This design was run with a modified .lib file in place of the original IHP SG13G2 PDK's. Gate delays, capacitances and power were changed (see the excerpt below), so these are not the results of the original IHP SG13G2. The PDK's .lef, .gds and wire RC files are unchanged.

File: src/rtl/trace_pkg.sv
`default_nettype none
// ============================================================================
//  Module   : trace_pkg
//  Purpose  : Shared definitions for the CPU trace buffer: capture state
//             encoding, trace record width and record field positions, and
//             a helper that packs one CPU cycle into a record.
//  Revision : 1.0 - initial release
// ============================================================================
package trace_pkg;

    // One trace record: {counter, instruction, ALUout}
    localparam int REC_W    = 160;
    localparam int CNT_MSB  = 159;
    localparam int CNT_LSB  = 96;
    localparam int INST_MSB = 95;
    localparam int INST_LSB = 64;
    localparam int ALU_MSB  = 63;
    localparam int ALU_LSB  = 0;

    typedef enum logic [1:0] {
        IDLE     = 2'd0,
        PRETRIG  = 2'd1,
        POSTTRIG = 2'd2,
        DONE     = 2'd3
    } trace_state_t;

    function automatic logic [REC_W-1:0] pack_record(
        input logic [63:0] pc,
        input logic [31:0] inst,
        input logic [63:0] alu
    );
        return {pc, inst, alu};
    endfunction

endpackage
`default_nettype wire

File: src/rtl/trace_ram.sv
`default_nettype none
// ============================================================================
//  Module   : trace_ram
//  Purpose  : Record storage for the trace buffer. DEPTH x WIDTH array with
//             a synchronous write port and an asynchronous read port, so the
//             readout record follows the read pointer in the same cycle.
//  Ports    : clock  - write clock
//             we     - write enable
//             waddr  - write address
//             wdata  - write record
//             raddr  - read address
//             rdata  - read record (combinational)
//  Revision : 1.0 - initial release
// ============================================================================
module trace_ram #(
    parameter int DEPTH  = 16,
    parameter int ADDR_W = 4,
    parameter int WIDTH  = 160
) (
    input  logic              clock,
    input  logic              we,
    input  logic [ADDR_W-1:0] waddr,
    input  logic [WIDTH-1:0]  wdata,
    input  logic [ADDR_W-1:0] raddr,
    output logic [WIDTH-1:0]  rdata
);

    // Contents are intentionally not reset; fill tracks which entries are valid.
    logic [WIDTH-1:0] r_mem [DEPTH];

    always_ff @(posedge clock) begin
        if (we) begin
            r_mem[waddr] <= wdata;
        end
    end

    assign rdata = r_mem[raddr];

endmodule
`default_nettype wire

File: src/rtl/cpu_trace_buffer.sv
`default_nettype none
// ============================================================================
//  Module   : cpu_trace_buffer
//  Purpose  : Logic-analyzer stage for the single-cycle CPU. Captures one
//             {PC, instruction, ALU result} record per clock into a circular
//             buffer, stops POST_TRIG records after a masked instruction
//             match, then plays the held records back oldest-first over a
//             valid/ready port.
//  Ports    : clock, reset            - clock, async active-high reset
//             arm                     - clear buffer and start capture
//             trig_en/inst/mask       - trigger compare controls
//             counter/instruction/ALUout - CPU debug inputs
//             rd_valid/rd_ready/rd_*  - readout handshake and record
//             state, fill, triggered  - capture status
//  Revision : 1.0 - initial release
// ============================================================================
module cpu_trace_buffer
    import trace_pkg::*;
#(
    parameter int DEPTH     = 16,
    parameter int ADDR_W    = 4,
    parameter int POST_TRIG = 8
) (
    input  logic              clock,
    input  logic              reset,
    input  logic              arm,
    input  logic              trig_en,
    input  logic [31:0]       trig_inst,
    input  logic [31:0]       trig_mask,
    input  logic [63:0]       counter,
    input  logic [31:0]       instruction,
    input  logic [63:0]       ALUout,
    output logic              rd_valid,
    input  logic              rd_ready,
    output logic [63:0]       rd_counter,
    output logic [31:0]       rd_instruction,
    output logic [63:0]       rd_aluout,
    output logic [1:0]        state,
    output logic [ADDR_W:0]   fill,
    output logic              triggered
);

    localparam logic [ADDR_W-1:0] c_one_ptr  = ADDR_W'(1);
    localparam logic [ADDR_W:0]   c_one_fill = (ADDR_W+1)'(1);
    localparam logic [ADDR_W:0]   c_depth    = (ADDR_W+1)'(DEPTH);
    localparam logic [ADDR_W-1:0] c_post     = ADDR_W'(POST_TRIG);

    trace_state_t      r_state;
    logic [ADDR_W-1:0] r_wr_ptr;
    logic [ADDR_W-1:0] r_rd_ptr;
    logic [ADDR_W-1:0] r_post_cnt;
    logic [ADDR_W:0]   r_fill;
    logic              r_triggered;

    logic              w_hit;
    logic              w_capture;
    logic              w_rd_valid;
    logic              w_rd_xfer;
    logic [ADDR_W-1:0] w_wr_next;
    logic [ADDR_W:0]   w_fill_next;
    logic [ADDR_W-1:0] w_post_next;
    logic [ADDR_W-1:0] w_oldest;
    logic [REC_W-1:0]  w_wr_rec;
    logic [REC_W-1:0]  w_rd_rec;

    assign w_hit = trig_en && ((instruction & trig_mask) == (trig_inst & trig_mask));

    // An arm pulse restarts capture, so it suppresses the write in its own cycle.
    assign w_capture   = ((r_state == PRETRIG) || (r_state == POSTTRIG)) && !arm;
    assign w_wr_next   = r_wr_ptr + c_one_ptr;
    assign w_fill_next = (r_fill == c_depth) ? r_fill : (r_fill + c_one_fill);
    assign w_post_next = r_post_cnt + c_one_ptr;
    // Oldest record after this cycle's write. When full the low bits of the
    // fill count are zero, which lands on the slot about to be overwritten.
    assign w_oldest    = w_wr_next - w_fill_next[ADDR_W-1:0];

    assign w_rd_valid  = (r_state == DONE) && (r_fill != '0);
    assign w_rd_xfer   = w_rd_valid && rd_ready;
    assign w_wr_rec    = pack_record(counter, instruction, ALUout);

    trace_ram #(
        .DEPTH  (DEPTH),
        .ADDR_W (ADDR_W),
        .WIDTH  (REC_W)
    ) u_ram (
        .clock (clock),
        .we    (w_capture),
        .waddr (r_wr_ptr),
        .wdata (w_wr_rec),
        .raddr (r_rd_ptr),
        .rdata (w_rd_rec)
    );

    always_ff @(posedge clock or posedge reset) begin
        if (reset) begin
            r_state     <= IDLE;
            r_wr_ptr    <= '0;
            r_rd_ptr    <= '0;
            r_post_cnt  <= '0;
            r_fill      <= '0;
            r_triggered <= 1'b0;
        end else if (arm) begin
            // arm outranks everything, including a coincident trigger hit
            r_state     <= PRETRIG;
            r_wr_ptr    <= '0;
            r_post_cnt  <= '0;
            r_fill      <= '0;
            r_triggered <= 1'b0;
        end else begin
            case (r_state)
                IDLE: begin
                end
                PRETRIG: begin
                    r_wr_ptr <= w_wr_next;
                    r_fill   <= w_fill_next;
                    if (w_hit) begin
                        r_triggered <= 1'b1;
                        r_post_cnt  <= '0;
                        if (POST_TRIG == 0) begin
                            r_state  <= DONE;
                            r_rd_ptr <= w_oldest;
                        end else begin
                            r_state  <= POSTTRIG;
                        end
                    end
                end
                POSTTRIG: begin
                    r_wr_ptr   <= w_wr_next;
                    r_fill     <= w_fill_next;
                    r_post_cnt <= w_post_next;
                    if (w_post_next == c_post) begin
                        r_state  <= DONE;
                        r_rd_ptr <= w_oldest;
                    end
                end
                DONE: begin
                    if (w_rd_xfer) begin
                        r_rd_ptr <= r_rd_ptr + c_one_ptr;
                        r_fill   <= r_fill - c_one_fill;
                        if (r_fill == c_one_fill) begin
                            r_state <= IDLE;
                        end
                    end
                end
                default: r_state <= IDLE;
            endcase
        end
    end

    assign rd_valid       = w_rd_valid;
    assign rd_counter     = w_rd_rec[CNT_MSB:CNT_LSB];
    assign rd_instruction = w_rd_rec[INST_MSB:INST_LSB];
    assign rd_aluout      = w_rd_rec[ALU_MSB:ALU_LSB];
    assign state          = r_state;
    assign fill           = r_fill;
    assign triggered      = r_triggered;

endmodule
`default_nettype wire
File: config.mk
export PLATFORM = ihp-sg13g2
export DESIGN_NAME = cpu_trace_buffer
export DESIGN_NICKNAME = d
export VERILOG_FILES = /design/src/rtl/trace_pkg.sv /design/src/rtl/trace_ram.sv /design/src/rtl/cpu_trace_buffer.sv
export SDC_FILE = /design/constraint.sdc
export NUM_CORES = 2
export LEC_CHECK = 0
export BUFFER_PORTS_ARGS = -buffer_cell sg13g2_buf_1
export CAP_MARGIN = 20
export CORE_UTILIZATION = 55
export CTS_BUF_LIST = sg13g2_buf_8
export DETAILED_ROUTE_END_ITERATION = 12
export HOLD_SLACK_MARGIN = 0.1
export LIB_FILES = /design/modified/sg13g2_stdcell_typ_1p20V_25C.lib
export PLACE_DENSITY = 0.79
export SYNTH_ARGS = -nofsm -noshare
export SYNTH_HDL_FRONTEND = slang
export SYNTH_SLANG_ARGS = --single-unit
File: constraint.sdc
create_clock -name clock -period 2.7 [get_ports clock]
set_clock_uncertainty 0.15 [all_clocks]
set_input_delay 0.405 -clock clock [delete_from_list [all_inputs] [get_ports clock]]
set_output_delay 0.405 -clock clock [all_outputs]
set_load 0.02 [all_outputs]
File: ihp-sg13g2_excerpts/config.mk
# Some lines of ihp-sg13g2/config.mk
# A value set with ?= is a default, which the design's own settings replace.
export DONT_USE_CELLS += \
sg13g2_lgcp_1 \
sg13g2_sighold \
sg13g2_slgcp_1 \
sg13g2_dfrbp_2
export CORE_MARGIN ?= 17.5
export PLACE_DENSITY ?= 0.65
export MIN_ROUTING_LAYER    ?= Metal2
export MAX_ROUTING_LAYER    ?= Metal5
File: ihp-sg13g2_excerpts/tech.lef
# Some lines of ihp-sg13g2/lef/sg13g2_tech.lef
LAYER Metal1
  TYPE ROUTING ;
  DIRECTION HORIZONTAL ;
  PITCH 0.42 ;
  WIDTH 0.16 ;
END Metal1
LAYER Metal2
  TYPE ROUTING ;
  DIRECTION VERTICAL ;
  PITCH 0.48 ;
  WIDTH 0.20 ;
END Metal2
LAYER Metal3
  TYPE ROUTING ;
  DIRECTION HORIZONTAL ;
  PITCH 0.42 ;
  WIDTH 0.20 ;
END Metal3
LAYER Metal4
  TYPE ROUTING ;
  DIRECTION VERTICAL ;
  PITCH 0.48 ;
  WIDTH 0.20 ;
END Metal4
LAYER Metal5
  TYPE ROUTING ;
  DIRECTION HORIZONTAL ;
  PITCH 0.42 ;
  WIDTH 0.20 ;
END Metal5
# Some lines of ihp-sg13g2/lef/sg13g2_stdcell.lef
SITE CoreSite
  CLASS CORE ;
  SIZE 0.48 BY 3.78 ;
END CoreSite
File: ihp-sg13g2_excerpts/setRC.tcl
# Some lines of ihp-sg13g2/setRC.tcl
# Resistance in kohm and capacitance in pF, per um of wire. Final timing uses extracted values instead.
set_layer_rc -layer Metal2 -resistance 2.53519E-03 -capacitance 1.69121E-04
set_layer_rc -layer Metal3 -resistance 1.54329E-03 -capacitance 1.82832E-04
set_layer_rc -layer Metal4 -resistance 6.31424E-04 -capacitance 1.66454E-04
set_layer_rc -layer Metal5 -resistance 6.84051E-04 -capacitance 8.57431E-05
set_wire_rc -signal -resistance 2.07259E-03 -capacitance 1.73072E-04
set_wire_rc -clock -resistance 2.48603E-03 -capacitance 1.44812E-04
File: ihp-sg13g2_excerpts/modified/cells.lib
/* Modified .lib (not the original IHP SG13G2 values) */
/* An excerpt, not the whole library; the values are the modified ones that the flow read. It holds,
   for a selection of cell families, the type with the most instances after synthesis. Some cells of
   the worst setup path after layout are included. Some of that path's arcs have their delay table,
   with only the index points near the path's slews and loads. The other tables are samples, cut to
   their first index points. Other cells, attributes and tables are omitted. */
/* /design/modified/sg13g2_stdcell_typ_1p20V_25C.lib (modified) */
library (sg13g2_stdcell_typ_1p20V_25C) {
  delay_model : table_lookup;
  capacitive_load_unit (1,pf);
  leakage_power_unit : "1pW";
  time_unit : "1ns";
  voltage_unit : "1V";
  nom_voltage : 1.2;
  power_lut_template (POWER_7x7ds1) {
    variable_1 : input_transition_time;
    variable_2 : total_output_net_capacitance;
  }
  lu_table_template (TIMING_DELAY_7x7ds1) {
    variable_1 : input_net_transition;
    variable_2 : total_output_net_capacitance;
  }
  power_lut_template (passive_POWER_7x1ds1) {
    variable_1 : input_transition_time;
  }
  cell (sg13g2_a22oi_1) {
    area : 10.8486;
    cell_leakage_power : 119.424;
    pin (Y) {
      direction : "output";
      function : "!((A1*A2)+(B1*B2))";
      timing () {
        related_pin : "A1";
        timing_sense : negative_unate;
        timing_type : combinational;
        cell_rise (TIMING_DELAY_7x7ds1) {
          index_1 ("0.0186, 0.0966, 0.174");
          index_2 ("0.001, 0.0234");
          values ( \
            "0.102743, 0.352545", \
            "0.155853, 0.415826", \
            "0.187436, 0.4685" \
          );
        }
      }
    }
    pin (A1) {
      direction : "input";
      capacitance : 0.00238978;
    }
    pin (A2) {
      direction : "input";
      capacitance : 0.00238368;
    }
    pin (B1) {
      direction : "input";
      capacitance : 0.00233916;
    }
    pin (B2) {
      direction : "input";
      capacitance : 0.00232185;
    }
  }
  cell (sg13g2_and2_1) {
    area : 9.072;
    cell_leakage_power : 99.0792;
    pin (X) {
      direction : "output";
      function : "(A*B)";
      timing () {
        related_pin : "A";
        timing_sense : positive_unate;
        timing_type : combinational;
        cell_rise (TIMING_DELAY_7x7ds1) {
          index_1 ("0.0186, 0.0966, 0.174");
          index_2 ("0.001, 0.0234, 0.039");
          values ( \
            "0.0722643, 0.147239, 0.194876", \
            "0.107351, 0.183387, 0.23094", \
            "0.130376, 0.207313, 0.255112" \
          );
        }
      }
    }
    pin (A) {
      direction : "input";
      capacitance : 0.00180522;
    }
    pin (B) {
      direction : "input";
      capacitance : 0.00180065;
    }
  }
  cell (sg13g2_buf_1) {
    area : 7.2576;
    cell_leakage_power : 76.1187;
    pin (X) {
      direction : "output";
      function : "A";
      internal_power () {
        related_pin : "A";
        rise_power (POWER_7x7ds1) {
          index_1 ("0.0186, 0.0966, 0.174");
          index_2 ("0.001, 0.0234");
          values ( \
            "0.0073716, 0.0079005", \
            "0.00702153, 0.00745505", \
            "0.00707054, 0.00738857" \
          );
        }
      }
    }
    pin (A) {
      direction : "input";
      capacitance : 0.00196915;
    }
  }
  cell (sg13g2_buf_8) {
    area : 23.5872;
    pin (X) {
      direction : "output";
      function : "A";
      timing () {
        related_pin : "A";
        timing_sense : positive_unate;
        timing_type : combinational;
        cell_rise (TIMING_DELAY_7x7ds1) {
          index_1 ("0.0186, 0.0966");
          index_2 ("0.001, 0.1872");
          values ( \
            "0.0843643, 0.194354", \
            "0.141455, 0.253219" \
          );
        }
        cell_fall (TIMING_DELAY_7x7ds1) {
          index_1 ("0.0186, 0.0966, 0.174");
          index_2 ("0.001, 0.1872");
          values ( \
            "0.0951916, 0.194162", \
            "0.151299, 0.252096", \
            "0.188655, 0.29272" \
          );
        }
      }
    }
    pin (A) {
      direction : "input";
      capacitance : 0.00745223;
    }
  }
  cell (sg13g2_dfrbpq_1) {
    area : 48.9888;
    cell_leakage_power : 566.673;
    pin (Q) {
      direction : "output";
      function : "IQ";
    }
    pin (CLK) {
      direction : "input";
      capacitance : 0.00243732;
      internal_power () {
        rise_power (passive_POWER_7x1ds1) {
          index_1 ("0.0186, 0.0966, 0.174");
          values ( \
            "0.0134771, 0.0130058, 0.013038" \
          );
        }
      }
    }
    pin (D) {
      direction : "input";
      capacitance : 0.00124927;
    }
    pin (RESET_B) {
      direction : "input";
      capacitance : 0.00447626;
    }
    ff (IQ,IQN) {
      clear : "RESET_B'";
      clocked_on : "CLK";
      next_state : "D";
    }
  }
  cell (sg13g2_dfrbpq_2) {
    area : 50.8032;
    pin (Q) {
      direction : "output";
      function : "IQ";
      timing () {
        related_pin : "CLK";
        timing_sense : non_unate;
        timing_type : rising_edge;
        cell_rise (TIMING_DELAY_7x7ds1) {
          index_1 ("0.0186, 0.0966");
          index_2 ("0.001, 0.0468");
          values ( \
            "0.214373, 0.306234", \
            "0.262436, 0.354285" \
          );
        }
      }
    }
    pin (CLK) {
      direction : "input";
      capacitance : 0.00244557;
    }
    pin (D) {
      direction : "input";
      capacitance : 0.00125249;
    }
    pin (RESET_B) {
      direction : "input";
      capacitance : 0.00451503;
    }
    ff (IQ,IQN) {
      clear : "RESET_B'";
      clocked_on : "CLK";
      next_state : "D";
    }
  }
  cell (sg13g2_inv_1) {
    area : 5.4432;
    cell_leakage_power : 38.432;
    pin (Y) {
      direction : "output";
      function : "!(A)";
      timing () {
        related_pin : "A";
        timing_sense : negative_unate;
        timing_type : combinational;
        cell_rise (TIMING_DELAY_7x7ds1) {
          index_1 ("0.0186, 0.0966, 0.174");
          index_2 ("0.001, 0.0234, 0.039");
          values ( \
            "0.0357826, 0.147721, 0.222958", \
            "0.0693101, 0.221639, 0.299875", \
            "0.0860592, 0.280192, 0.367552" \
          );
        }
      }
    }
    pin (A) {
      direction : "input";
      capacitance : 0.00278143;
    }
  }
  cell (sg13g2_mux2_1) {
    area : 18.144;
    cell_leakage_power : 216.778;
    pin (X) {
      direction : "output";
      function : "(!S*A0)+(S*A1)";
      internal_power () {
        related_pin : "S";
        rise_power (POWER_7x7ds1) {
          index_1 ("0.0186, 0.0966");
          index_2 ("0.001, 0.0234, 0.039");
          values ( \
            "0.0106198, 0.0110651, 0.0110973", \
            "0.010513, 0.0109357, 0.011004" \
          );
        }
      }
    }
    pin (A0) {
      direction : "input";
      capacitance : 0.00264152;
    }
    pin (A1) {
      direction : "input";
      capacitance : 0.00274038;
    }
    pin (S) {
      direction : "input";
      capacitance : 0.00479779;
    }
  }
  cell (sg13g2_mux4_1) {
    area : 38.1024;
    pin (X) {
      direction : "output";
      function : "(A0*(!S0*!S1))+(A1*(S0*!S1))+(A2*(!S0*S1))+(A3*(S0*S1))";
      timing () {
        related_pin : "A2";
        timing_sense : positive_unate;
        timing_type : combinational;
        cell_fall (TIMING_DELAY_7x7ds1) {
          index_1 ("0.0186, 0.0966");
          index_2 ("0.0234, 0.039, 0.0648");
          values ( \
            "0.291082, 0.337001, 0.407514", \
            "0.328151, 0.374583, 0.44458" \
          );
        }
      }
    }
    pin (A0) {
      direction : "input";
      capacitance : 0.00264328;
    }
    pin (A1) {
      direction : "input";
      capacitance : 0.00262175;
    }
    pin (A2) {
      direction : "input";
      capacitance : 0.002642;
    }
    pin (A3) {
      direction : "input";
      capacitance : 0.00270067;
    }
    pin (S0) {
      direction : "input";
      capacitance : 0.00783634;
    }
    pin (S1) {
      direction : "input";
      capacitance : 0.00476715;
    }
  }
  cell (sg13g2_nand2_1) {
    area : 7.2576;
    cell_leakage_power : 49.5598;
    pin (Y) {
      direction : "output";
      function : "!(A*B)";
      timing () {
        related_pin : "A";
        timing_sense : negative_unate;
        timing_type : combinational;
        cell_rise (TIMING_DELAY_7x7ds1) {
          index_1 ("0.0186, 0.0966");
          index_2 ("0.001, 0.0234, 0.039");
          values ( \
            "0.0293062, 0.11205, 0.167824", \
            "0.0563802, 0.167072, 0.224835" \
          );
        }
      }
    }
    pin (A) {
      direction : "input";
      capacitance : 0.00300137;
    }
    pin (B) {
      direction : "input";
      capacitance : 0.00309724;
    }
  }
  cell (sg13g2_nor2_1) {
    area : 7.2576;
    cell_leakage_power : 59.7049;
    pin (Y) {
      direction : "output";
      function : "!(A+B)";
      timing () {
        related_pin : "A";
        timing_sense : negative_unate;
        timing_type : combinational;
        cell_rise (TIMING_DELAY_7x7ds1) {
          index_1 ("0.0186, 0.0966, 0.174");
          index_2 ("0.001, 0.0234");
          values ( \
            "0.0696335, 0.287042", \
            "0.108914, 0.338706", \
            "0.130257, 0.383785" \
          );
        }
      }
    }
    pin (A) {
      direction : "input";
      capacitance : 0.00322312;
    }
    pin (B) {
      direction : "input";
      capacitance : 0.0030942;
    }
  }
  cell (sg13g2_o21ai_1) {
    area : 9.072;
    cell_leakage_power : 103.845;
    pin (Y) {
      direction : "output";
      function : "!((A1+A2)*B1)";
      timing () {
        related_pin : "A1";
        timing_sense : negative_unate;
        timing_type : combinational;
        cell_rise (TIMING_DELAY_7x7ds1) {
          index_1 ("0.0186, 0.0966");
          index_2 ("0.001, 0.0234");
          values ( \
            "0.0895676, 0.29966", \
            "0.127767, 0.343083" \
          );
        }
      }
    }
    pin (A1) {
      direction : "input";
      capacitance : 0.00330412;
    }
    pin (A2) {
      direction : "input";
      capacitance : 0.00327379;
    }
    pin (B1) {
      direction : "input";
      capacitance : 0.00314544;
    }
  }
  cell (sg13g2_or3_1) {
    area : 12.7008;
    cell_leakage_power : 63.4;
    pin (X) {
      direction : "output";
      function : "(A+B+C)";
      timing () {
        related_pin : "A";
        timing_sense : positive_unate;
        timing_type : combinational;
        cell_rise (TIMING_DELAY_7x7ds1) {
          index_1 ("0.0186, 0.0966");
          index_2 ("0.001, 0.0234");
          values ( \
            "0.0839233, 0.171856", \
            "0.137075, 0.22552" \
          );
        }
      }
    }
    pin (A) {
      direction : "input";
      capacitance : 0.00233481;
    }
    pin (B) {
      direction : "input";
      capacitance : 0.00227487;
    }
    pin (C) {
      direction : "input";
      capacitance : 0.00216277;
    }
  }
  cell (sg13g2_tiehi) {
    area : 7.2576;
    cell_leakage_power : 38.3236;
    pin (L_HI) {
      direction : "output";
      function : "1";
    }
  }
  cell (sg13g2_xor2_1) {
    area : 14.5152;
    cell_leakage_power : 179.272;
    pin (X) {
      direction : "output";
      function : "(A^B)";
      timing () {
        related_pin : "A";
        timing_sense : non_unate;
        timing_type : combinational;
        cell_rise (TIMING_DELAY_7x7ds1) {
          index_1 ("0.0186, 0.0966");
          index_2 ("0.001, 0.0234, 0.039");
          values ( \
            "0.0769313, 0.249774, 0.368153", \
            "0.114415, 0.293135, 0.411899" \
          );
        }
      }
    }
    pin (A) {
      direction : "input";
      capacitance : 0.00471112;
    }
    pin (B) {
      direction : "input";
      capacitance : 0.0042112;
    }
  }
}
The following results are with the modified .lib, not the original.
Use of the excerpt's cells after synthesis
{"cell_type": "dfrbpq_1", "count": 2580, "area_um2": 126391.1}
{"cell_type": "mux2_1", "count": 2562, "area_um2": 46484.9}
{"cell_type": "mux4_1", "count": 800, "area_um2": 30481.9}
{"cell_type": "buf_1", "count": 446, "area_um2": 3236.9}
{"cell_type": "buf_8", "count": 140, "area_um2": 3302.2}
{"cell_type": "xor2_1", "count": 38, "area_um2": 551.6}
{"cell_type": "nand2_1", "count": 24, "area_um2": 174.2}
{"cell_type": "o21ai_1", "count": 20, "area_um2": 181.4}
{"cell_type": "nor2_1", "count": 20, "area_um2": 145.2}
{"cell_type": "a22oi_1", "count": 17, "area_um2": 184.4}
{"cell_type": "inv_1", "count": 9, "area_um2": 49.0}
{"cell_type": "and2_1", "count": 8, "area_um2": 72.6}
{"cell_type": "or3_1", "count": 4, "area_um2": 50.8}
{"cell_type": "tiehi", "count": 1, "area_um2": 7.3}
{"cell_type": "types not in the excerpt (22)", "count": 362, "area_um2": 4773.7}
{"cell_type": "total", "count": 7031, "area_um2": 216087.1}

Cell delays on the worst setup path of the routed design
With extracted wires. A load is pins plus wire; the timer also models wire resistance, so a delay can differ from the table's value at that load.
{"block": "layout_launch", "path_type": "register to output", "launch_clk_at_ns": 0.8606}
{"cell_type": "dfrbpq_2", "arc": "CLK to Q", "edge_in_out": "rise to rise", "input_wire_delay_ns": 0.0000, "in_slew_ns": 0.0517, "load_pF": 0.0359, "arc_delay_ns": 0.3044}
{"cell_type": "buf_16", "arc": "A to X", "edge_in_out": "rise to rise", "input_wire_delay_ns": 0.0004, "in_slew_ns": 0.1064, "load_pF": 0.1728, "arc_delay_ns": 0.1936}
{"cell_type": "buf_16", "arc": "A to X", "edge_in_out": "rise to rise", "input_wire_delay_ns": 0.0029, "in_slew_ns": 0.0878, "load_pF": 0.0940, "arc_delay_ns": 0.1612}
{"cell_type": "buf_16", "arc": "A to X", "edge_in_out": "rise to rise", "input_wire_delay_ns": 0.0053, "in_slew_ns": 0.0587, "load_pF": 0.1214, "arc_delay_ns": 0.1488}
{"cell_type": "buf_8", "arc": "A to X", "edge_in_out": "rise to rise", "input_wire_delay_ns": 0.0021, "in_slew_ns": 0.0662, "load_pF": 0.0366, "arc_delay_ns": 0.1404}
{"cell_type": "mux4_1", "arc": "S0 to X", "edge_in_out": "rise to fall", "input_wire_delay_ns": 0.0003, "in_slew_ns": 0.0492, "load_pF": 0.0143, "arc_delay_ns": 0.2996}
{"cell_type": "mux4_1", "arc": "A2 to X", "edge_in_out": "fall to fall", "input_wire_delay_ns": 0.0003, "in_slew_ns": 0.0859, "load_pF": 0.0370, "arc_delay_ns": 0.3626}
{"cell_type": "buf_8", "arc": "A to X", "edge_in_out": "fall to fall", "input_wire_delay_ns": 0.0018, "in_slew_ns": 0.1602, "load_pF": 0.0272, "arc_delay_ns": 0.1964}
{"block": "layout_path_end", "t_arrival_ns": 2.6814, "required_ns": 2.1450, "slack_ns": -0.5364}

The following results are with the modified .lib, not the original.
==> key figures <==
Yosys
  • FF+latch count, synth: roughly 2600
  • Sequential area share after synthesis: between 50 and 60%
  • Yosys warns: 1
  • Synth area leaders: dfrbpq_1 (58%), mux2_1 (22%), mux4_1 (14%)
  • Share of Yosys cell area claimed by the top area cell type: 58.49%
  • Synth Flop Type: dfrbpq_1
  • Cell Area, Synth: roughly 220000 µm²
  • Synth unique cells: 36
  • Avg Cell Area, Syn: approximately 30 µm²
  • Post-Syn Instances: 7031
  • Largest area contributor in the netlist: dfrbpq_1

Global route
  • Largest net degree at the start of global routing: 17
  • Gr busiest metal: Metal2
  • Metal4 global-route usage: 0.1183%
  • Remaining Overflow, GRT: 0
  • GR Layer Usage Metal2: between 20 and 30%
  • Gr usage total: 11.93%
  • Vias in the first global route: 75390
  • Initial antenna violation count: 11
  • First-pass GRT wire length: around 600 mm
  • Metal3 global-route usage: between 10% and 20%

Worst setup path
  • CP Capture Type: primary output
  • Reg2reg end: u_ram.r_mem[14][10]
  • Buf/Inv on CP: 5
  • Worst flop-to-flop path startpoint: state[1]
  • CP Class: flop to primary output
  • Flop-to-flop setup slack: -0.09 ns
  • Max incr delay on CP: about 0.36 ns
  • Setup crit start kind: flop
  • Worst EP required: between 2 and 2.5 ns
  • CP max-delay cell: mux4_1
  • R2R depth: 10
  • Crit. Startpoint: r_rd_ptr[0]
  • Worst path arrival time: ~2.7 ns
  • Worst Path Max Fanout: 8
  • Crit. path cell count: 7
  • Crit-path leading delay family: buffers and inverters
  • Critical path's most frequent cell: buf_16
  • Worst-path cell chain: buf_16 -> buf_16 -> buf_16 -> buf_8 -> mux4_1 -> mux4_1 -> buf_8
  • Crit path to: rd_counter[28]

Timing
  • Slew @ Worst Pin: roughly 1.2 ns
  • Slew HR: 53.00%
  • Endpoints failing hold: 0
  • Setup violations, final: between 150 and 200
  • Max-fanout violation count: 1
  • Max Transition Viols Final: 0
  • Fmax: a little over 300 MHz
  • Min Tclk post-route: 3.236 ns
  • Ratio of final minimum period to clock period: 119.9%
  • Unrepaired setup endpoints after global routing: yes
  • Final WS setup: -0.5364 ns
  • Hold Slack: roughly 0.25 ns

Routing
  • Vias: slightly below 70000
  • Wire per inst: about 37 µm
  • Initial DRT Pass Iterations: 5
  • Via density: ~6.1
  • Post-DRT Antenna Nets: 0
  • Drt total wl: ~420 mm
  • DRC errors left: 0
  • Starting DRT DRC Count: 3133

Finish
  • Area Growth Syn to Fin: 22.92%
  • Share of cells above drive strength 1: a little over an eighth
  • Fillers: ~15000
  • Post-Route Utilization: about two thirds
  • NumNets Final: roughly 11000

Die
  • Core Area: about 390000 µm²
  • Die Ht: around 660 µm
  • N_taps: 0
  • Initial core utilization: 55.31%
  • Site Rows: roughly 170
  • Chip Width: roughly 660 µm
  • Die Footprint: about 440000 µm²
  • IO Pins: between 300 and 400

Clocking
  • CTS sink cnt: between 2000 and 3000
  • Clock transition at path regs: about 0.050 ns
  • TritonCTS clock tree: built
  • H-tree depth: 6
  • CTS Root Cell: buf_8
  • Clock Latency Late Sink: about 0.86 ns
  • CTS buffer count: slightly above 400
  • Longest Clk Path Bufs: 4

Pwr
  • Max VDD drop: between 10 and 15 mV
  • Leakage: around 7.5 µW
  • PwrDens: between 400 and 500 nW/µm²

Placed design
  • RePlAce Congestion: ~0.48
  • IO buf count: approximately 400
  • Dpl hpwl: around 320 mm

Flow run
  • Max-cap violations: 0

Outcome
  • Failing checks: fanout limit, setup timing
  • Status: complete, but fails checks

Hold path
  • Type of the worst min-delay path: flop to flop
==> power breakdown <==
group	total (µW)	internal [µW]	switching, µW
clock network	23500	14600	8850
logic	9750	6650	3100
registers	74300	72200	2100
==> per-stage QoR <==
stage	TNS (ns)	area [µm²]	power (µW)	worst slack [ns]	instances
final	-63.98	265600	107600	-0.5364	11270
after global routing	-134.62	265600	109900	-0.7989	11270
after CTS	-99.36	260800	107200	-0.7264	11210
after detailed placement	-404.53	238700	83810	-1.168	10580
after global placement	-321.79	238700	83330	-1.239	10580
after floorplan	0	234700	81360	0.4043	9590
==> cell families after synthesis <==
family	after synthesis	synth area share [%]
AOI/OAI and AO/OA	56	0.2667
xor gates and xnor gates	50	0.3359
buffers and inverters	872	4.812
DFF	2580	58.49
muxes	3362	35.62
other	1	0.003359
and+or+nand+nor	110	0.4727
==> routing by layer <==
metal,wire (µm),vias up
Metal4,7125,20
Metal3,183600,926
Metal2,230300,32600
Metal5,131,-
Metal1,-,35120
==> layout make-up <==
| type | instances | area [µm²] | share of cell area (%) |
|---|---|---|---|
| diodes | 2 | 10.89 | 0.004099 |
| clock buffers | 418 | 9859 | 3.712 |
| clock inverters | 7 | 41.73 | 0.01571 |
| inverters | 12 | 74.39 | 0.02801 |
| multi-input cells | 3578 | 79370 | 29.88 |
| flip-flops and latches | 2580 | 126400 | 47.59 |
| tie cells | 2560 | 18580 | 6.995 |
| repair buffers | 2110 | 31270 | 11.77 |
==> placed cells by master (no fill, tap or decap), types with 3 or more instances in the layout <==
master | Yosys | routed
and2_1 | 8 | 7
inv_1 | 9 | 14
inv_2 | 2 | 4
dfrbpq_2 | 0 | 9
a221oi_1 | 5 | 5
nor3_2 | 1 | 5
nor3_1 | 11 | 7
nand2_2 | 1 | 6
nor4_2 | 3 | 3
buf_2 | 126 | 305
nor2_1 | 20 | 15
nor2b_1 | 3 | 3
mux4_1 | 800 | 800
dlygate4sd3_1 | 0 | 176
xnor2_1 | 12 | 12
nor2_2 | 1 | 6
buf_16 | 16 | 172
dfrbpq_1 | 2580 | 2571
a21o_1 | 3 | 3
nand3_1 | 17 | 17
mux2_1 | 2562 | 2562
a22oi_1 | 17 | 17
o21ai_1 | 20 | 20
a21oi_1 | 11 | 8
or3_1 | 4 | 4
xor2_1 | 38 | 38
nand2b_1 | 4 | 4
buf_4 | 132 | 216
buf_8 | 140 | 766
a21oi_2 | 0 | 3
buf_1 | 446 | 893
nand4_1 | 7 | 7
nand2_1 | 24 | 19
tiehi | 1 | 2560
==> synthesized netlist by cell type (all sizes together), types with 4 or more instances <==
master,n
nor2,21
o21ai,20
or3,4
nand2b,4
buf,860
dfrbpq,2580
nand2,25
nor2b,4
a221oi,5
a22oi,17
mux4,800
mux2,2562
inv,12
and2,8
nand4,7
xnor2,12
nand3,17
xor2,38
a21oi,11
nor3,12
==> how the worst min path moves through the flow <==
stage | end | slack (ns) | startpoint | cells past startpoint
finish | u_ram.r_mem[8][118] | 0.25 | u_ram.r_mem[8][118] | 1
global route | u_ram.r_mem[0][150] | 0.10 | counter[54] | 3
CTS | u_ram.r_mem[12][23] | 0.10 | ALUout[23] | 3
detailed placement | u_ram.r_mem[12][86] | 0.24 | u_ram.r_mem[12][86] | 1
global placement | u_ram.r_mem[0][107] | 0.23 | u_ram.r_mem[0][107] | 1
floorplan | u_ram.r_mem[5][100] | 0.22 | u_ram.r_mem[5][100] | 1
==> worst register-to-register path, stage by stage (launching register included) <==
cell      delay (ns)
dfrbpq_2        0.26
xor2_1          0.25
nor2b_2         0.30
buf_1           0.17
nand2_1         0.18
nor2_2          0.25
buf_8           0.26
buf_1           0.20
buf_8           0.19
buf_4           0.22
mux2_1          0.22
==> registers in the layout, summed over array words and instances (netlist names) <==
| signal | flops |
|---|---|
| u_ram.r_mem | 2560 |
| fill | 5 |
| r_post_cnt | 4 |
| r_rd_ptr | 4 |
| r_wr_ptr | 4 |
| state | 2 |
| triggered | 1 |
==> timing repair <==
item | CTS | global route
setup endpoints to repair | 1809 | 1938
gates cloned | 0 | 0
hold buffers | 170 | 6
resized for setup | 1262 | 536
setup buffers | 32 | 58
pin swaps | 15 | 15
endpoints found under the hold margin | 2142 | 6
(Power assumes the default switching activity.)
